==> config.mk <==
export PLATFORM = ihp-sg13g2
export DESIGN_NAME = pipe_ctrl
export DESIGN_NICKNAME = d
export VERILOG_FILES = /design/src/rtl/y86_pkg.sv /design/src/rtl/pipe_ctrl_sat_counter.sv /design/src/rtl/pipe_ctrl.sv
export SDC_FILE = /design/constraint.sdc
export NUM_CORES = 1
export LEC_CHECK = 0
export ABC_AREA = 0
export BUFFER_PORTS_ARGS = -buffer_cell sg13g2_buf_4
export CAP_MARGIN = 10
export CORE_MARGIN = 25
export CORE_UTILIZATION = 55
export CTS_BUF_LIST = sg13g2_buf_8 sg13g2_buf_16
export DETAILED_ROUTE_END_ITERATION = 6
export PLACE_DENSITY = 0.91
export SETUP_SLACK_MARGIN = 0.15
export SYNTH_ARGS = -nofsm -noshare
export SYNTH_HDL_FRONTEND = slang
export SYNTH_HIERARCHICAL = 1
export SYNTH_SLANG_ARGS = --single-unit
==> constraint.sdc <==
create_clock -name clk -period 4.75 [get_ports clk]
set_input_delay 0.95 -clock clk [delete_from_list [all_inputs] [get_ports clk]]
set_output_delay 0.95 -clock clk [all_outputs]
set_load 0.05 [all_outputs]
==> src/rtl/y86_pkg.sv <==
// Shared Y86-64 encodings used by the fetch, decode and pipeline control logic.
// Icodes, status codes, the "no register" ID and the run-state FSM encoding
// live here so every stage agrees on the same values.
package y86_pkg;

  // Instruction codes
  localparam logic [3:0] I_HALT   = 4'h0;
  localparam logic [3:0] I_NOP    = 4'h1;
  localparam logic [3:0] I_MRMOVQ = 4'h5;
  localparam logic [3:0] I_OPQ    = 4'h6;
  localparam logic [3:0] I_JXX    = 4'h7;
  localparam logic [3:0] I_RET    = 4'h9;
  localparam logic [3:0] I_POPQ   = 4'hB;

  // Register ID meaning "no register"
  localparam logic [3:0] RNONE = 4'hF;

  // Processor status (one-hot)
  localparam logic [2:0] S_AOK = 3'b001;
  localparam logic [2:0] S_HLT = 3'b010;
  localparam logic [2:0] S_ERR = 3'b100;

  // Run-state FSM encoding; kept as plain constants so older blocks that
  // compare raw 2-bit values keep working.
  localparam logic [1:0] ST_IDLE    = 2'd0;
  localparam logic [1:0] ST_RUN     = 2'd1;
  localparam logic [1:0] ST_DRAIN   = 2'd2;
  localparam logic [1:0] ST_STOPPED = 2'd3;

  // Per-stage pipeline register controls produced by the control unit
  typedef struct packed {
    logic f_stall;
    logic d_stall;
    logic d_bubble;
    logic e_bubble;
    logic m_bubble;
    logic w_stall;
    logic set_cc;
  } ctrl_t;

  // Instructions whose result comes from memory and arrives too late to forward
  function automatic logic is_mem_load(input logic [3:0] icode);
    return (icode == I_MRMOVQ) || (icode == I_POPQ);
  endfunction

  // True while the processor is executing instructions
  function automatic logic is_active(input logic [1:0] st);
    return (st == ST_RUN) || (st == ST_DRAIN);
  endfunction

endpackage

==> src/rtl/pipe_ctrl_sat_counter.sv <==
// Saturating up-counter for the performance monitor.
// Counts when enabled and sticks at all-ones instead of wrapping, so a long
// run never reports a misleadingly small value.
module sat_counter #(
  parameter int W = 32
) (
  input  logic         clk,
  input  logic         rst_n,
  input  logic         en,
  output logic [W-1:0] count
);

  logic at_max;

  // Saturation detect: all bits set means no further increment
  always_comb begin
    at_max = &count;
  end

  // Count register with asynchronous clear
  always_ff @(posedge clk or negedge rst_n) begin
    if (!rst_n) begin
      count <= '0;
    end else if (en && !at_max) begin
      count <= count + {{(W-1){1'b0}}, 1'b1};
    end
  end

endmodule

==> src/rtl/pipe_ctrl.sv <==
// Pipeline control unit for the five-stage Y86-64 pipeline.
// Detects load/use, ret and mispredicted-branch hazards and turns them into
// per-stage stall/bubble controls, runs the processor run-state FSM, latches
// the final status and keeps three saturating performance counters.
module pipe_ctrl
  import y86_pkg::*;
#(
  parameter int CNT_W = 32
) (
  input  logic             clk,
  input  logic             rst_n,
  input  logic             start,
  input  logic [3:0]       D_icode,
  input  logic [3:0]       d_srcA,
  input  logic [3:0]       d_srcB,
  input  logic [3:0]       E_icode,
  input  logic [3:0]       E_dstM,
  input  logic             e_cnd,
  input  logic [3:0]       M_icode,
  input  logic [2:0]       m_stat,
  input  logic [3:0]       W_icode,
  input  logic [2:0]       W_stat,
  output logic             F_stall,
  output logic             D_stall,
  output logic             D_bubble,
  output logic             E_bubble,
  output logic             M_bubble,
  output logic             W_stall,
  output logic             set_cc,
  output logic [1:0]       run_state,
  output logic [2:0]       stat_out,
  output logic [CNT_W-1:0] cyc_count,
  output logic [CNT_W-1:0] ret_count,
  output logic [CNT_W-1:0] stl_count
);

  logic [1:0] state_q;
  logic [1:0] state_d;
  logic [2:0] stat_q;

  logic loaduse;
  logic retp;
  logic mispred;
  logic exc_m;
  logic exc_w;
  logic active;

  ctrl_t ctrl;

  logic cyc_en;
  logic ret_en;
  logic stl_en;

  // Hazard detection from the current pipeline register contents
  always_comb begin
    loaduse = is_mem_load(E_icode) && (E_dstM != RNONE) &&
              ((E_dstM == d_srcA) || (E_dstM == d_srcB));
    retp    = (D_icode == I_RET) || (E_icode == I_RET) || (M_icode == I_RET);
    mispred = (E_icode == I_JXX) && !e_cnd;
    exc_m   = (m_stat != S_AOK);
    exc_w   = (W_stat != S_AOK);
    active  = is_active(state_q);
  end

  // Stage controls: hazard-driven while executing, fixed while idle or stopped.
  // loaduse wins over the ret bubble in D so D is never held and bubbled at once.
  always_comb begin
    ctrl = '0;
    case (state_q)
      ST_RUN, ST_DRAIN: begin
        ctrl.f_stall  = loaduse | retp;
        ctrl.d_stall  = loaduse;
        ctrl.d_bubble = mispred | (retp & !loaduse);
        ctrl.e_bubble = mispred | loaduse;
        ctrl.m_bubble = exc_m | exc_w;
        ctrl.w_stall  = exc_w;
        ctrl.set_cc   = (E_icode == I_OPQ) & !exc_m & !exc_w;
      end
      ST_STOPPED: begin
        ctrl.f_stall  = 1'b1;
        ctrl.d_stall  = 1'b1;
        ctrl.d_bubble = 1'b0;
        ctrl.e_bubble = 1'b1;
        ctrl.m_bubble = 1'b1;
        ctrl.w_stall  = 1'b1;
        ctrl.set_cc   = 1'b0;
      end
      default: begin
        ctrl.f_stall  = 1'b1;
        ctrl.d_bubble = 1'b1;
        ctrl.e_bubble = 1'b1;
        ctrl.m_bubble = 1'b1;
      end
    endcase
  end

  // Drive the stage control ports from the control bundle
  always_comb begin
    F_stall  = ctrl.f_stall;
    D_stall  = ctrl.d_stall;
    D_bubble = ctrl.d_bubble;
    E_bubble = ctrl.e_bubble;
    M_bubble = ctrl.m_bubble;
    W_stall  = ctrl.w_stall;
    set_cc   = ctrl.set_cc;
  end

  // Run-state next-state logic; a writeback exception always ends the run,
  // a memory exception only parks the machine in DRAIN until it resolves
  always_comb begin
    state_d = state_q;
    case (state_q)
      ST_IDLE: begin
        if (start) state_d = ST_RUN;
      end
      ST_RUN: begin
        if (exc_w)      state_d = ST_STOPPED;
        else if (exc_m) state_d = ST_DRAIN;
      end
      ST_DRAIN: begin
        if (exc_w)       state_d = ST_STOPPED;
        else if (!exc_m) state_d = ST_RUN;
      end
      default: state_d = ST_STOPPED;
    endcase
  end

  // Run-state and final-status registers; status is captured on entry to STOPPED
  always_ff @(posedge clk or negedge rst_n) begin
    if (!rst_n) begin
      state_q <= ST_IDLE;
      stat_q  <= S_AOK;
    end else begin
      state_q <= state_d;
      if (active && exc_w) begin
        stat_q <= W_stat;
      end
    end
  end

  // Counter enables: all counting is confined to the executing states
  always_comb begin
    cyc_en = active;
    ret_en = active && (W_stat == S_AOK) && (W_icode != I_NOP) && !ctrl.w_stall;
    stl_en = active && ctrl.f_stall;
  end

  sat_counter #(.W(CNT_W)) u_cyc_cnt (
    .clk   (clk),
    .rst_n (rst_n),
    .en    (cyc_en),
    .count (cyc_count)
  );

  sat_counter #(.W(CNT_W)) u_ret_cnt (
    .clk   (clk),
    .rst_n (rst_n),
    .en    (ret_en),
    .count (ret_count)
  );

  sat_counter #(.W(CNT_W)) u_stl_cnt (
    .clk   (clk),
    .rst_n (rst_n),
    .en    (stl_en),
    .count (stl_count)
  );

  assign run_state = state_q;
  assign stat_out  = stat_q;

endmodule
==> results of run 1 <==
[sequential cells by signal (all words and copies together) (netlist names)]
signal	cells
run_state	2
stat_out	3
u_cyc_cnt/count	32
u_ret_cnt/count	32
u_stl_cnt/count	32
[synthesized netlist by cell type]
cell type  number  area (µm²)
a21o_1          7       88.91
a21oi_1        35       317.5
a21oi_2         3       43.55
a221oi_1        1       14.52
a22oi_1         4       43.39
and2_1         25       226.8
and3_1         12       152.4
and4_1         15       217.7
buf_1           4       29.03
dfrbpq_1      101        4948
inv_1          20       108.9
mux2_1          3       54.43
nand2_1        34       246.8
nand2b_1        9       81.65
nand3_1        51       462.7
nand3b_1        5       63.50
nand4_1        37       402.8
nor2_1         44       319.3
nor2b_1         1       9.072
nor3_1          4       36.29
nor3_2          3       48.99
nor4_1          7       76.20
nor4_2          3       65.32
o21ai_1         4       36.29
or2_1           4       36.29
or4_1           1       14.52
xnor2_1        63       914.5
xor2_1          6       87.09
[power by group through the flow]
stage	combinational (W)	clock, W	sequential (W)
floorplan	0.00000902	0	0.00116
global placement	0.0000453	0	0.00116
detailed placement	0.0000474	0	0.00116
CTS	0.0000476	0.000771	0.00115
global route	0.0000509	0.000803	0.00115
finish	0.0000473	0.000758	0.00115
[routing by layer]
metal	part of all wire	up-vias	global-route usage
Metal4	0.035	0	0
Metal5	0	-	0
Metal1	-	2247	-
Metal2	0.53	2088	0.2315
Metal3	0.43	151	0.1323
[layout make-up]
class / instances / area, µm² / share of cell area
Clock buffer: 17 / 749.3 / 0.06154
Timing Repair Buffer: 165 / 2250 / 0.1848
Sequential cell: 101 / 4948 / 0.4063
Inverter: 20 / 108.9 / 0.008941
Multi-Input combinational cell: 381 / 4061 / 0.3335
Clock inverter: 11 / 59.88 / 0.004917
[critical path, delay by kind of cell]
kind / cells / cell delay, ps
simple gates: 2 / 200
buf+inv: 2 / 220
xor+xnor: 1 / 100
compound gates: 2 / 450
[path summary, 6_finish.rpt]
kind / cells past startpoint / end / slack [ps]
max: 7 / D_stall / 1880
min reg2reg: 2 / stat_out[0]$_DFFE_PN1P_ / 300
min: 2 / stat_out[0]$_DFFE_PN1P_ / 300
min in group asynchronous: 1 / u_cyc_cnt/count[11]$_DFFE_PN0P_ / 860
max reg2reg: 7 / u_ret_cnt/count[20]$_DFFE_PN0P_ / 2770
max in group asynchronous: 5 / u_cyc_cnt/count[26]$_DFFE_PN0P_ / 2930
[per-stage QoR]
step,hold WS [ps],instance area [µm²],instances
6_report,304.8,12180,695
3_5_place_dp,296.2,11370,667
4_1_cts,305.5,12180,695
2_1_floorplan,262.5,9146,506
5_1_grt,316.1,12180,695
3_3_place_gp,273.4,11370,667
[kinds of logic after synthesis]
kind of cell,share of synthesized area
DFF,0.5410
xor gates and xnor gates,0.1095
muxes,0.005951
AOI/OAI and AO/OA,0.05950
and+or+nand+nor,0.2690
buffers and inverters,0.01508
==> impl_metrics.tcl, run 1 <==
set metrics [dict create \
    route.metal4.wl_um 711 \
    dr.pass1.iters 4 \
    die-area_mm2 0.03202 \
    clkTransAtPathRegs_ps 30 \
    gp_congestion 0.6055 \
    critPathMaxStageDelay_ps 320 \
    hpwlAfterDp_mm 16.38 \
    path_class "input pin to output pin" \
    hold_buffers 0 \
    setup_tns_ps 0 \
    report.final.slew_viol_count 0 \
    num_vias 4486 \
    fp-row-count 33 \
    viasPerCell 6.455 \
    slew_headroom 0.8654 \
    power_w 0.001952 \
    synth_area_per_cell_um2 18.08 \
    p_sw_frac 0.1398 \
    ios 146 \
    cts_tree "done" \
    outcome "finished, violations left" \
    portBuffers 145 \
    track_usage 0.08817 \
    drc_errors 0 \
    htreeDepth 4 \
    p_seq_frac 0.587 \
    antenna_cells 0 \
    clock_latency_ps 290 \
    grt_pass1_wl_mm 31.71 \
    peakVddDrop_v 0.004669 \
    yosysUniqueCellTypes 28 \
    violations "fanout limit" \
    end_kind "output pin" \
    yosysWarningCount 6 \
    crit_path_max_fanout 5 \
    period_share 0.6038 \
    grt_max_degree 17 \
    synth_seq_cells 101 \
    routed_wl_mm 20.38 \
    cap_violations 0 \
    fin_nets 724 \
    final_common_cell "buf_4" \
    max_freq_ghz 0.3486 \
    crit_start "E_dstM[2]" \
    preCtsSetupSlack_ps 1767 \
    power.switching_w 0.0002729 \
    cp.required_ps 3800 \
    ant_nets 0 \
    core_mm2 0.01599 \
    p_leak_nw 346.2 \
    arrival_ps 1920 \
    drive_gt1_frac 0.2460 \
    root_buffer "buf_8" \
    most-common-layout-cells "buf_4 (145), dfrbpq_1 (101), xnor2_1 (63)" \
    clockPowerShare 0.388 \
    reg2reg_from "run_state[1]$_DFFE_PN0P_" \
    utilization 0.7617 \
    crit_top_cell "buf_4" \
    start_util 0.5721 \
    drtIter0Drc 305 \
    internal_power_w 0.001678 \
    wire_per_inst_um 29.32 \
    hold_viol_final 0 \
    hold_path_class "flip-flop to flip-flop" \
    overflow 0 \
    drv_fanout 1 \
    wirelength_metal2_mm 10.85 \
    syn_inst 506 \
    cts.sinks 101 \
    grt_pass1_vias 4434 \
    cts_setup_buffers 0 \
    taps 0 \
    min-delay-start "stat_out[0]$_DFFE_PN1P_" \
    rsz0062_at_grt "no" \
    grt_antenna_before_repair 0 \
    die_y_um 179.0 \
    dr_wl_metal3_mm 8.816 \
    period_needed_ps 2868 \
    skew_ps 5.281 \
    cts.repair.resized 0 \
    tightest_slew_ps 337.4 \
    pwr-share-comb 0.024 \
    ys_seq_area_frac 0.5410 \
    critPathLaunchType "input pin" \
    numCtsBuffers 17 \
    timing.final.ws_setup_ps 1882 \
    crit_chain "buf_4 -> xnor2_1 -> nand4_1 -> a221oi_1 -> a21oi_1 -> nor2_1 -> buf_4" \
    finalSetupViolCount 0 \
    nFillCells 633 \
    clock_path_buffers 2 \
    area_growth_pct 33.13 \
    netlist_area_mm2 0.009146 \
    syn-num-nets 544 \
    powerDensity_mw_per_mm2 160.3 \
    cpMaxStageDelayCell "a221oi_1" \
    die_x_um 179.0 \
]
Power figures use the tool's default switching activity.
==> run 2: changes to the inputs <==
--- a/config.mk
+++ b/config.mk
@@ -5,14 +5,14 @@
 export SDC_FILE = /design/constraint.sdc
 export NUM_CORES = 1
 export LEC_CHECK = 0
-export ABC_AREA = 0
+export ABC_AREA = 1
 export BUFFER_PORTS_ARGS = -buffer_cell sg13g2_buf_4
 export CAP_MARGIN = 10
 export CORE_MARGIN = 25
 export CORE_UTILIZATION = 55
 export CTS_BUF_LIST = sg13g2_buf_8 sg13g2_buf_16
 export DETAILED_ROUTE_END_ITERATION = 6
-export PLACE_DENSITY = 0.91
+export PLACE_DENSITY = 0.9
 export SETUP_SLACK_MARGIN = 0.15
 export SYNTH_ARGS = -nofsm -noshare
 export SYNTH_HDL_FRONTEND = slang
==> constraint.sdc (replaced) <==
create_clock -name clk -period 3 [get_ports clk]
set_input_delay 0.6 -clock clk [delete_from_list [all_inputs] [get_ports clk]]
set_output_delay 0.6 -clock clk [all_outputs]
set_load 0.05 [all_outputs]
==> run 2 against run 1 <==
- the run still ends with fanout limit unresolved
- cell area is 7.4% higher
- largest cell class unchanged
- clock power is 61% higher
- non-clock buffer count is 24 higher
- sequential power is 57% higher
- via count is 14% higher
- critical path type is now flip-flop to flip-flop
- total power is 60% higher
- highest routed layer is now Metal5
==> impl_metrics.tcl, run 2 <==
set metrics [dict create \
    drtIter0Drc 285 \
    synthTopCellsByArea "dfrbpq_1 (49%), inv_1 (4.8%), xnor2_1 (4.7%)" \
    preCtsSetupSlack_ps 356.0 \
    cts.sinks 101 \
    powerDensity_mw_per_mm2 238.9 \
    ff2ff_setup_slack_ps 420 \
    numCtsBuffers 17 \
    violations "fanout limit" \
    yosysTopAreaCellShare 0.4906 \
    crit_start "u_stl_cnt/count[0]$_DFFE_PN0P_" \
    p_leak_nw 405.6 \
    period_needed_ps 2583 \
    rsz0062_at_grt "no" \
    antenna_cells 0 \
    yosysUniqueCellTypes 28 \
    end_kind "flip-flop" \
    grt_max_degree 17 \
    portBuffers 145 \
    drv_fanout 1 \
    clockPowerShare 0.391 \
    internal_power_w 0.002646 \
    cap_violations 0 \
    start_util 0.5652 \
    crit_path_max_fanout 8 \
    p_seq_frac 0.575 \
    dr.pass1.iters 5 \
    hold_depth 2 \
    clock_latency_ps 290 \
    syn_inst 658 \
    r2r_end "u_stl_cnt/count[6]$_DFFE_PN0P_" \
    power.switching_w 0.0004762 \
    cts_tree "done" \
    hold_end "stat_out[1]$_DFFE_PN0P_" \
    peakVddDrop_v 0.002268 \
    gp_congestion 0.5448 \
    ant_nets 0 \
    largestRegisters "u_cyc_cnt/count: 32 flops, u_ret_cnt/count: 32 flops, u_stl_cnt/count: 32 flops" \
    fin_cells 860 \
    drc_errors 0 \
    clkTransAtPathRegs_ps 30 \
    slew_headroom 0.8677 \
    htreeDepth 4 \
    dr_wl_metal3_mm 8.391 \
    ys_seq_area_frac 0.4906 \
    min-delay-start "stat_out[1]$_DFFE_PN0P_" \
    root_buffer "buf_8" \
    finalSetupViolCount 0 \
    clock_path_buffers 2 \
    die_y_um 185.4 \
    synth_seq_cells 101 \
    ios 146 \
    most-common-layout-cells "buf_4 (146), dfrbpq_1 (101), inv_1 (100)" \
    die_x_um 185.4 \
    wirelength_metal2_mm 13.29 \
    tightest_slew_ps 331.7 \
    pwr-share-comb 0.034 \
    critPathLaunchType "flip-flop" \
    core_mm2 0.01784 \
    area_growth_pct 29.61 \
    viasPerCell 5.966 \
    path_class "flip-flop to flip-flop" \
    grt_pass1_wl_mm 34.92 \
    report.final.slew_viol_count 0 \
    reg2reg_from "u_stl_cnt/count[0]$_DFFE_PN0P_" \
    drive_gt1_frac 0.2628 \
    yosysMostFrequentCell "dfrbpq_1" \
    highest_layer "Metal5" \
    period_share 0.8612 \
    cts.repair.resized 0 \
    grt_antenna_before_repair 0 \
    ys.flop_type "dfrbpq_1" \
    taps 0 \
    overflow 0 \
    arrival_ps 2740 \
    cp.required_ps 3160 \
    fp-row-count 35 \
    routed_wl_mm 22.51 \
    yosysTopAreaCell "dfrbpq_1" \
    max_freq_ghz 0.3871 \
    netlist_area_mm2 0.01009 \
    final_common_cell "buf_4" \
    fin_nets 889 \
    timing.final.ws_setup_ps 416.5 \
    route.metal4.wl_um 827 \
    num_vias 5131 \
    yosys-top-cells-count "dfrbpq_1 (101), inv_1 (89), nand2_1 (63)" \
    worstRegToRegCells 15 \
    hold_viol_final 0 \
    setup_tns_ps 0 \
    die-area_mm2 0.03438 \
    synth_area_per_cell_um2 15.33 \
    syn-num-nets 696 \
    skew_ps 6.182 \
    hold_path_class "flip-flop to flip-flop" \
    outcome "finished, violations left" \
    grt_pass1_vias 4989 \
    hpwlAfterDp_mm 17.70 \
    wire_per_inst_um 26.17 \
    track_usage 0.08918 \
    yosysWarningCount 6 \
    dp_cells 826 \
    p_sw_frac 0.1525 \
]
## run 2: cell count changes in the layout (fill, tap and decap cells not counted), moves of 10 or more
cell     change
inv_1       +69
o21ai_1     +38
nand2_2     +32
nor2b_1     +32
xnor2_1     -30
nand2_1     +29
and2_1      -22
buf_1       +22
nor3_1      +16
and4_1      -15
nand4_1     -15
nor3_2      +10
## run 2: cell families after synthesis
logic type	count (synthesis)	share of synthesized area
AO/OA/AOI/OAI	87	0.08004
XOR/XNOR	47	0.06764
buffers and inverters	115	0.08203
flip-flops	101	0.4906
AND/OR/NAND/NOR	308	0.2797
## run 2: per-layer routing
layer	track usage	vias up
Metal1	-	2609
Metal5	0	-
Metal2	0.2561	2360
Metal3	0.1165	160
Metal4	0.0005266	2
## run 2: worst max-delay path by stage
stage	cells past startpoint	slack (ps)	endpoint
after floorplan	5	840	set_cc
after detailed placement	13	360	u_ret_cnt/count[13]$_DFFE_PN0P_
after global placement	13	530	u_ret_cnt/count[13]$_DFFE_PN0P_
after global routing	15	160	u_stl_cnt/count[6]$_DFFE_PN0P_
final	15	420	u_stl_cnt/count[6]$_DFFE_PN0P_
after CTS	13	330	u_ret_cnt/count[13]$_DFFE_PN0P_
## run 2: area by class of cell
cell class                 count  area [µm²]
sequential                   101        4948
fill                         762        4772
multi-input combinational    442        4311
timing repair buffer         189        2433
clock buffer                  17       749.3
inverter                     100       571.5
clock inverter                11       59.88
## run 2: stage by stage
stage                     utilization  power, W  hold WS, ps  instance area, µm²
after floorplan                     -  0.001850        267.9               10090
after global placement         0.6844  0.001915        281.2               12210
after detailed placement       0.6844  0.001919        288.3               12210
after CTS                      0.7297  0.003142        296.4               13020
after global routing           0.7326  0.003202        314.1               13070
final                          0.7326  0.003123        291.1               13070
## run 2: power groups by stage
stage               registers [W]  logic (W)  clock network [W]
floorplan                 0.00183  0.0000242                  0
CTS                       0.00180   0.000108            0.00124
finish                    0.00180   0.000107            0.00122
global route              0.00180   0.000114            0.00129
global placement          0.00181   0.000104                  0
detailed placement        0.00181   0.000107                  0
## run 2: worst max-delay path, cell delays in order, from the launching register on
cell and delay [ps]:
dfrbpq_1 230, nand2_2 90, nor3_2 140, nand4_1 260, nor3_2 190, nand3_1 260, nor3_2 130, nand3_1 210
nor3_2 140, nand3_1 120, buf_4 110, nand2_2 50, buf_1 160, buf_1 210, nand2_2 80, o21ai_1 50
## run 2: what timing repair did
action	in CTS	in global routing
setup endpoints to repair	0	32
setup buffers	0	6
hold buffers	0	0
==> run 3: changes to the inputs <==
==> constraint.sdc (replaced) <==
create_clock -name clk -period 2.45 [get_ports clk]
set_input_delay 0.49 -clock clk [delete_from_list [all_inputs] [get_ports clk]]
set_output_delay 0.49 -clock clk [all_outputs]
set_load 0.05 [all_outputs]
==> run 3 against run 2 <==
- largest cell class unchanged
- hold slack got worse by 1.2 ps
- the flow still finishes with violations (fanout limit)
- wire length rose by 4.3%
- core utilization rose by 1.4 points
- global-route usage barely moved
==> impl_metrics.tcl, run 3 (synthesized netlist as in run 2, its figures left out) <==
set metrics [dict create \
    max_freq_ghz 0.4516 \
    largestRegisters "u_cyc_cnt/count: 32 flops, u_ret_cnt/count: 32 flops, u_stl_cnt/count: 32 flops" \
    start_util 0.5652 \
    power_w 0.003819 \
    end_kind "flip-flop" \
    cts_tree "done" \
    multi_input_area_mm2 0.004369 \
    nFillCells 728 \
    dr.pass1.iters 5 \
    grt_pass1_wl_mm 34.75 \
    p_leak_nw 395.2 \
    cp.required_ps 2600 \
    hpwlAfterDp_mm 18.06 \
    p_sw_frac 0.1513 \
    crit_chain "nand2_2 -> nor3_2 -> nand4_1 -> nor3_2 -> nand3_1 -> nor3_2 -> nand3_1 -> nor3_2 -> nand3_1 -> nand2_2 -> buf_1 -> nand2_2 -> o21ai_1" \
    skew_ps 6.748 \
    track_usage 0.08901 \
    numCtsBuffers 17 \
    peakVddDrop_v 0.002607 \
    timing.final.ws_setup_ps 235.8 \
    pwr-share-comb 0.034 \
    viasPerCell 6.050 \
    utilization 0.7466 \
    die_x_um 185.4 \
    ios 146 \
    fin_nets 911 \
    grt_antenna_before_repair 0 \
    arrival_ps 2360 \
    path_class "flip-flop to flip-flop" \
    area_growth_pct 32.09 \
    routed_wl_mm 23.49 \
    hold_viol_final 0 \
    most-common-layout-cells "buf_4 (146), dfrbpq_1 (101), inv_1 (100)" \
    internal_power_w 0.003241 \
    cts.sinks 101 \
    tightest_slew_ps 275.9 \
    num_vias 5336 \
    drc_errors 0 \
    clkTransAtPathRegs_ps 30 \
    ant_nets 0 \
    crit_top_cell "nor3_2" \
    finalSetupViolCount 0 \
    grt_pass1_vias 5002 \
    period_needed_ps 2214 \
    antenna_cells 0 \
    overflow 0 \
    violations "fanout limit" \
    critPathLaunchType "flip-flop" \
    preCtsSetupSlack_ps 149.3 \
    dpl-instance-area_mm2 0.01227 \
    fp-row-count 35 \
    stdcell_area_mm2 0.01332 \
    die_y_um 185.4 \
    powerDensity_mw_per_mm2 286.6 \
    period_share 0.9038 \
    p_seq_frac 0.576 \
    clock_latency_ps 290 \
    outcome "finished, violations left" \
    gp_congestion 0.5441 \
    root_buffer "buf_8" \
    clockPowerShare 0.390 \
    drtIter0Drc 450 \
    clock_path_buffers 2 \
    setup_tns_ps 0 \
    wire_per_inst_um 26.63 \
    slew_headroom 0.8900 \
    final_common_cell "buf_4" \
    power.switching_w 0.0005776 \
    drive_gt1_frac 0.2755 \
    hold_path_class "flip-flop to flip-flop" \
    rsz0062_at_grt "yes" \
    cap_violations 0 \
    critPathMaxStageDelay_ps 240 \
    taps 0 \
    portBuffers 145 \
    regArea_mm2 0.004948 \
    htreeDepth 4 \
    core_mm2 0.01784 \
    report.final.slew_viol_count 0 \
    crit_path_max_fanout 8 \
    drv_fanout 1 \
    grt_max_degree 17 \
    cpMaxStageDelayCell "dfrbpq_1" \
    die-area_mm2 0.03438 \
]
[run 3: worst max-delay path, delay by kind of cell (launching register included)]
kind,cells,cell delay (ps)
AO/OA/AOI/OAI,1,60
flip-flops,1,240
AND/OR/NAND/NOR,11,1560
buffers and inverters,1,210
[run 3: timing repair]
action | 4_1_cts | 5_1_grt
setup buffers | 2 | 20
endpoints found under the setup margin | 12 | 93
pin swaps | 1 | 12
hold buffers | 0 | 0
resized for setup | 2 | 14
[run 3: routing by layer]
metal | track usage | routed length (µm) | up-vias | part of all wire
Metal1 | - | - | 2661 | -
Metal3 | 0.1151 | 8677 | 227 | 0.37
Metal5 | 0 | 20 | - | 0.00085
Metal2 | 0.2537 | 13550 | 2445 | 0.58
Metal4 | 0.003949 | 1236 | 3 | 0.053
[run 3: worst paths after layout]
check                           cells past startpoint                             end  slack (ps)                            from
worst max-delay path                               13  u_stl_cnt/count[4]$_DFFE_PN0P_         240  u_stl_cnt/count[0]$_DFFE_PN0P_
worst min-delay path                                2         stat_out[0]$_DFFE_PN1P_         290         stat_out[0]$_DFFE_PN1P_
worst max register to register                     13  u_stl_cnt/count[4]$_DFFE_PN0P_         240  u_stl_cnt/count[0]$_DFFE_PN0P_
worst min register to register                      2         stat_out[0]$_DFFE_PN1P_         290         stat_out[0]$_DFFE_PN1P_
max in group asynchronous                           4  u_cyc_cnt/count[7]$_DFFE_PN0P_        1350                           rst_n
min in group asynchronous                           1        run_state[0]$_DFFE_PN0P_         420                           rst_n
[run 3: area by class of cell]
type,count,share of cell area
Clock inverter,11,0.004494
Clock buffer,17,0.05624
Multi-Input combinational cell,442,0.3279
Sequential cell,101,0.3714
Inverter,100,0.04290
Timing Repair Buffer,211,0.1971
[run 3: power by group through the flow]
stage | Clock [W] | Sequential (W) | Combinational, W
after floorplan | 0 | 0.00224 | 0.0000297
after global placement | 0 | 0.00222 | 0.000127
after global routing | 0.00158 | 0.00220 | 0.000141
after detailed placement | 0 | 0.00222 | 0.000131
after CTS | 0.00151 | 0.00220 | 0.000132
final | 0.00149 | 0.00220 | 0.000131
[run 3: through the flow]
step                      cells  hold WS (ps)
after floorplan             658         267.9
after global placement      832         286.4
after detailed placement    832         282.9
after CTS                   862         291.9
after global routing        882         315.2
final                       882         289.9
